--- src/rtl/hazard_scoreboard.sv ---
// ID-stage hazard tracker: in-flight destination tags, operand forwarding and load-use stall; outputs are combinational, issue lands 1 cycle later.
// HAZARD_FWD_EN selects forwarding; when undefined any in-flight match interlocks (stall is the only backpressure, hold freezes all state).
module hazard_scoreboard #(
    parameter int ADDR_W     = 5,
    parameter int DATA_W     = 32,
    parameter int NUM_SRC    = 2,
    parameter int DEPTH      = 3,
    parameter int LOAD_READY = 2
) (
    input  logic                      clk,
    input  logic                      rst,
    input  logic                      hold,
    input  logic                      flush,
    input  logic                      issue_valid,
    input  logic                      issue_wen,
    input  logic                      issue_is_load,
    input  logic [ADDR_W-1:0]         issue_waddr,
    input  logic [NUM_SRC-1:0]        src_used,
    input  logic [NUM_SRC*ADDR_W-1:0] src_addr,
    input  logic [NUM_SRC*DATA_W-1:0] rf_rdata,
    input  logic [DEPTH*DATA_W-1:0]   stage_result,
    output logic                      stall,
    output logic [NUM_SRC-1:0]        fwd_hit,
    output logic [NUM_SRC*DATA_W-1:0] src_data,
    output logic [15:0]               stall_cycles
);

    logic [DEPTH-1:0]          ent_valid;
    logic [DEPTH-1:0]          ent_wen;
    logic [DEPTH-1:0]          ent_load;
    logic [ADDR_W-1:0]         ent_waddr [DEPTH];
    logic [DEPTH-1:0]          stage_ready;
    logic [NUM_SRC-1:0]        port_match;
    logic [NUM_SRC-1:0]        port_ready;
    logic [NUM_SRC*DATA_W-1:0] fwd_data;
    logic                      take;

    always_comb begin
        stage_ready = '0;
        for (int i = 0; i < DEPTH; i++) begin
            stage_ready[i] = !ent_load[i] || (i >= LOAD_READY);
        end
    end

    // Scan oldest to youngest so the youngest matching producer overwrites older ones.
    always_comb begin
        port_match = '0;
        port_ready = '0;
        fwd_data   = '0;
        for (int p = 0; p < NUM_SRC; p++) begin
            for (int i = DEPTH - 1; i >= 0; i--) begin
                if (src_used[p] && (src_addr[p*ADDR_W +: ADDR_W] != '0) &&
                    ent_valid[i] && ent_wen[i] &&
                    (ent_waddr[i] == src_addr[p*ADDR_W +: ADDR_W])) begin
                    port_match[p]                 = 1'b1;
                    port_ready[p]                 = stage_ready[i];
                    fwd_data[p*DATA_W +: DATA_W]  = stage_result[i*DATA_W +: DATA_W];
                end
            end
        end
    end

`ifdef HAZARD_FWD_EN
    always_comb begin
        stall    = (|(port_match & ~port_ready)) && !flush;
        fwd_hit  = port_match & port_ready;
        src_data = rf_rdata;
        for (int p = 0; p < NUM_SRC; p++) begin
            if (port_match[p] && port_ready[p]) begin
                src_data[p*DATA_W +: DATA_W] = fwd_data[p*DATA_W +: DATA_W];
            end
        end
    end
`else
    logic unused_fwd;

    always_comb begin
        stall      = (|port_match) && !flush;
        fwd_hit    = '0;
        src_data   = rf_rdata;
        unused_fwd = ^{fwd_data, port_ready};
    end
`endif

    assign take = issue_valid && !stall && !flush;

    always_ff @(posedge clk) begin
        if (rst) begin
            ent_valid    <= '0;
            ent_wen      <= '0;
            ent_load     <= '0;
            stall_cycles <= '0;
            for (int i = 0; i < DEPTH; i++) begin
                ent_waddr[i] <= '0;
            end
        end else if (!hold) begin
            ent_valid[0] <= take;
            ent_wen[0]   <= take && issue_wen && (issue_waddr != '0);
            ent_load[0]  <= take && issue_is_load;
            ent_waddr[0] <= issue_waddr;
            for (int i = 1; i < DEPTH; i++) begin
                ent_valid[i] <= ent_valid[i-1];
                ent_wen[i]   <= ent_wen[i-1];
                ent_load[i]  <= ent_load[i-1];
                ent_waddr[i] <= ent_waddr[i-1];
            end
            if (stall && (stall_cycles != 16'hFFFF)) begin
                stall_cycles <= stall_cycles + 16'd1;
            end
        end
    end

endmodule
--- config.mk ---
export PLATFORM = ihp-sg13g2
export DESIGN_NAME = hazard_scoreboard
export DESIGN_NICKNAME = d
export VERILOG_FILES = /design/src/rtl/hazard_scoreboard.sv
export SDC_FILE = /design/constraint.sdc
export NUM_CORES = 1
export LEC_CHECK = 0
export BUFFER_PORTS_ARGS = -buffer_cell sg13g2_buf_1
export CORE_MARGIN = 30
export CORE_UTILIZATION = 39
export DETAILED_ROUTE_END_ITERATION = 10
export PLACE_DENSITY_LB_ADDON = 0.08
export SYNTH_ARGS = -nofsm -noshare
export SYNTH_HDL_FRONTEND = slang
export SYNTH_SLANG_ARGS = --single-unit
export TNS_END_PERCENT = 10
--- constraint.sdc ---
create_clock -name clk -period 1.91 [get_ports clk]
set_input_delay 0.0955 -clock clk [delete_from_list [all_inputs] [get_ports clk]]
set_output_delay 0.0955 -clock clk [all_outputs]
set_load 0.05 [all_outputs]
## Yosys cells after proc, flatten, opt, wreduce, memory -nomap -nowiden

Memories as Yosys holds them, arrays and structs flattened.
Index checks and enable logic that the tools add are counted.

| word-level totals | value |
|---|---|
| register bits after elaboration | 22 |
| bits in writable memories | 15 |
| input bits | 184 |
| memories | 1 |

| operators by class | value |
|---|---|
| add/sub/neg operators | 1 |
| eq/ne operators | 7 |
| muxes and demuxes | 14 |
| bitwise operators | 4 |
| reduce and logical (&&, ||, !) cells | 33 |

Memory list:

| memory | depth | bits a word | rd ports | clocked after Yosys merged registers in | wr ports | line | text |
|---|---|---|---|---|---|---|---|
| ent_waddr | 3 | 5 | 3 | 0 | 3 | 31 | `logic [ADDR_W-1:0] ent_waddr [DEPTH];` |

Operators by type and width:

| cell | count |
|---|---|
| $eq 5x5->1 | 6 |
| $logic_and 1x1->1 | 26 |
| $add 16x1->16 const B | 1 |
| $ne 16x16->1 const B | 1 |
| $mux 5 | 3 |
| $reduce_bool 5->1 | 3 |
| $mux 1 | 11 |
| $or 1x1->1 | 3 |
| $logic_not 1->1 | 2 |
| $reduce_and 2->1 | 1 |
| $reduce_or 2->1 | 1 |
| $not 1->1 | 1 |

## Depth between registers and ports, before layout

| depth | value |
|---|---|
| depth in word-level cells | 15 |
| depth in mapped cells | 9 |
| gate-level depth less buffers | 7 |

## Least setup slack after synthesis

No wires, ideal clock.

| timing path | value |
|---|---|
| path type | flip-flop to flip-flop |
| start point | reg stall_cycles[1] |
| end point | reg stall_cycles[11] |
| arrival time | 1.425 ns |
| data required time | 1.788 ns |
| path slack | 0.363 ns |
| stages on the path, launching flop included | 9 |
| path buffers | 1 |
| path through | dfrbpq_1 > nand4_1 > nor3_2 > and2_1 > buf_8 > nor2b_2 > o21ai_1 > nor3_2 > mux2_1 |

| on the way | value |
|---|---|
| word-level cells in the longest chain between the ends | 3 |
| elaborated cells on any way between the ends | 4 |

Ends and longest elaborated chain:

| what | line | text |
|---|---|---|
| from (decl) | 25 | `output logic [15:0] stall_cycles` |
| from (signal assigned) | 108 | `stall_cycles <= stall_cycles + 16'd1;` |
| parallel branches: the longest is 3 deep, another holds $add 16x1->16 | n/a |  |

Several ways; the timed one is not identified.
A chain may end at the register's enable or synchronous reset.

==> results.yml <==
clocking:
  clkLatencyLatePin_ns: 0.23
  cts_tree: "done"
  clockBufferDepth: 2
  htreeDepth: 3
  cts_hold_buf: 0
  cts_buffers: 9
  cts_resized: 0
  cts_setup_buffers: 0
  clk_pin_slew_ns: 0.04
  clockRootBuffer: "buf_4"
  clock-sinks: 37
floorplanning:
  ios: 267
  rows: 28
  initial_core_util_pct: 39.6
  die_w_um: 167
  nWellTaps: 0
  core_mm2: 0.0113
  die_area_mm2: 0.0279
  die_y_um: 167
logic_synthesis:
  synth_cell_types: 33
  ys_ff_latch: 37
  synth_flop_cell: "dfrbpq_1"
  yosys_warnings: 1
  avgSynthCellArea_um2: 14.2
  ys_seq_area_share_pct: 40.6
  synth_cells: 314
  synth_area_mm2: 0.00446
power_and_ir_drop:
  p_sw_mw: 0.253
  internal_power_mw: 1.28
  power_frac_clock_pct: 23.7
  switching_share_pct: 16.5
  power.density_mw_per_mm2: 328
  cellLeakagePower_nw: 423
  combPwrFrac_pct: 6.4
  total_power_mw: 1.53
  irDropWorstVdd_mv: 4.03
  p_seq_share_pct: 69.9
global_route:
  antenna_found_initial: 0
  grt_overflow: 0
  grt_max_degree: 9
  grt_first_pass_wirelength_um: 13800
  groute.usage.overall_pct: 4.49
  grt_pass1_vias: 1994
finish:
  layout-drive-gt1-share_pct: 4.44
  area_delta_synth_final_pct: 4.51
  nNetsFinal: 521
  diodes: 0
  final_util_pct: 41.4
timing:
  drv_fanout: 0
  fmax_ghz: 0.608
  rsz0062_at_grt: "false"
  worstMarginPinSlew_ns: 0.309
  fin_crit_sh_pct: 86.2
  hold_viol_final: 0
  fin_crit_ns: 1.65
  setup_viol: 0
  drv_slew: 0
  timing.setup.tns_ns: 0
  finClkSkew_ns: 0.00431
  slew-limit-headroom_pct: 87.7
flow_run:
  maxCapViolCount: 0
worst_setup_path:
  critPathBufInv: 1
  cp_max_fo: 8
  end_kind: "flip-flop"
  cpPeakStageDelay_ns: 0.23
  crit_start: "ent_waddr[0][2]$_SDFFCE_PN0P_"
  required_ns: 2.01
  critPathMostFrequentCell: "a21oi_1"
  crit_arrival_ns: 1.75
  rr_startpoint: "ent_waddr[0][2]$_SDFFCE_PN0P_"
  critical_path.startpoint_type: "flip-flop"
  cpLargestDelayFamily: "compound AO/OA/AOI/OAI gates"
  worstPathCellList: "xor2_1 -> nor4_1 -> a22oi_1 -> a21oi_1 -> o21ai_1 -> buf_1 -> or3_2 -> a21oi_1"
  timing_worst_setup_path_type: "flip-flop to flip-flop"
  crit_slowest_cell: "dfrbpq_1"
detailed_routing:
  initialDrtViolationCount: 84
  ant_nets: 0
  route.metal4.wl_um: 164
  drt-vias-per-instance: 5.61
  top_layer: "Metal4"
  firstDrtPassIters: 4
  finalWirelength_um: 9240
  metal2Wirelength_um: 4810
  wl_per_cell_um: 27.3
  wl_metal3_um: 4270
  vias: 1896
  remaining_drc_errors: 0
hold_path:
  hp-class: "input port to flip-flop"
  min_from: "issue_wen"
place:
  port_buffers: 39
  dp.final_hpwl_um: 7630
  gp_congestion: 0.511
run_status:
  outcome: "complete, no violations"
[final cells by class]
cell class / instances / area, um2
clock buffers: 9 / 131
clock inverters: 3 / 16.3
fillers: 726 / 6610
inverters: 8 / 43.5
multi-input cells: 190 / 2000
flip-flops and latches: 37 / 1810
tie cells: 39 / 283
repair buffers: 52 / 377
[state kept, by name, indices dropped and copies added, names as in the netlist]
name / count
ent_waddr: 15
ent_valid: 3
stall_cycles: 16
ent_wen: 3
[power by group through the flow]
stage,Combinational (mW),Sequential [mW],Clock [mW]
2_1_floorplan,0.207,1.08,0
3_3_place_gp,0.0961,1.08,0
3_5_place_dp,0.0969,1.08,0
4_1_cts,0.0972,1.07,0.384
5_1_grt,0.109,1.07,0.421
6_report,0.0978,1.07,0.363
[logic make-up after synthesis]
family / count (synthesis) / synth area share (%)
and+or+nand+nor: 106 / 22.5
other: 2 / 0.325
buffers and inverters: 85 / 14.2
muxes: 4 / 1.63
xor gates and xnor gates: 32 / 10.4
DFF: 37 / 40.6
AOI/OAI and AO/OA: 48 / 10.3
[worst paths after layout]
check | to | slack, ns | depth (start not counted)
max | stall_cycles[2]$_SDFFE_PP0P_ | 0.26 | 8
min | ent_wen[0]$_SDFFE_PP0N_ | 0.06 | 3
max reg2reg | stall_cycles[2]$_SDFFE_PP0P_ | 0.26 | 8
min reg2reg | ent_wen[0]$_SDFFE_PP0N_ | 0.31 | 2
[layout by cell type, fill, tap and decap left out, types with 6 or more instances in the layout]
cell,netlist,final
inv_1,8,11
xor2_1,26,26
buf_1,75,52
buf_4,0,9
a21oi_1,30,30
nand2b_1,21,21
dfrbpq_1,37,37
nand3_1,6,6
tiehi,1,37
o21ai_1,12,12
nor2_1,15,15
xnor2_1,6,6
nand2_1,26,26
[through the flow]
stage | hold WS (ns) | setup slack (ns) | cells | area [um2]
floorplan | 0.206 | 0.363 | 351 | 4730
global placement | 0.191 | 0.276 | 326 | 4520
detailed placement | 0.191 | 0.276 | 326 | 4520
CTS | 0.0440 | 0.259 | 338 | 4660
global route | 0.0357 | 0.0601 | 338 | 4660
finish | 0.0562 | 0.264 | 338 | 4660
[Yosys cell counts, drive strengths merged, types with 3 or more instances]
master / instances / share of area [%]
a21oi: 31 / 6.4
and3: 5 / 1.4
buf: 77 / 13
dfrbpq: 37 / 41
inv: 8 / 0.98
mux2: 4 / 1.6
nand2: 26 / 4.2
nand2b: 21 / 4.3
nand3: 6 / 1.2
nand4: 5 / 1.2
nor2: 15 / 2.4
nor2b: 5 / 1.1
nor3: 3 / 0.93
nor4: 6 / 1.7
o21ai: 12 / 2.4
or3: 6 / 1.7
or4: 3 / 0.98
xnor2: 6 / 2.0
xor2: 26 / 8.5
[tightest hold or removal path, stage by stage]
cell	delay, ns
buf_1	0.05
o21ai_1	0.04
o21ai_1	0.05
[routing by layer]
layer | GRT usage, % | vias up
Metal1 | - | 1014
Metal2 | 10.8 | 860
Metal3 | 7.49 | 22
Metal4 | 0.0635 | 0
Metal5 | 0 | -
No activity file was read; power rests on OpenSTA's default activity.
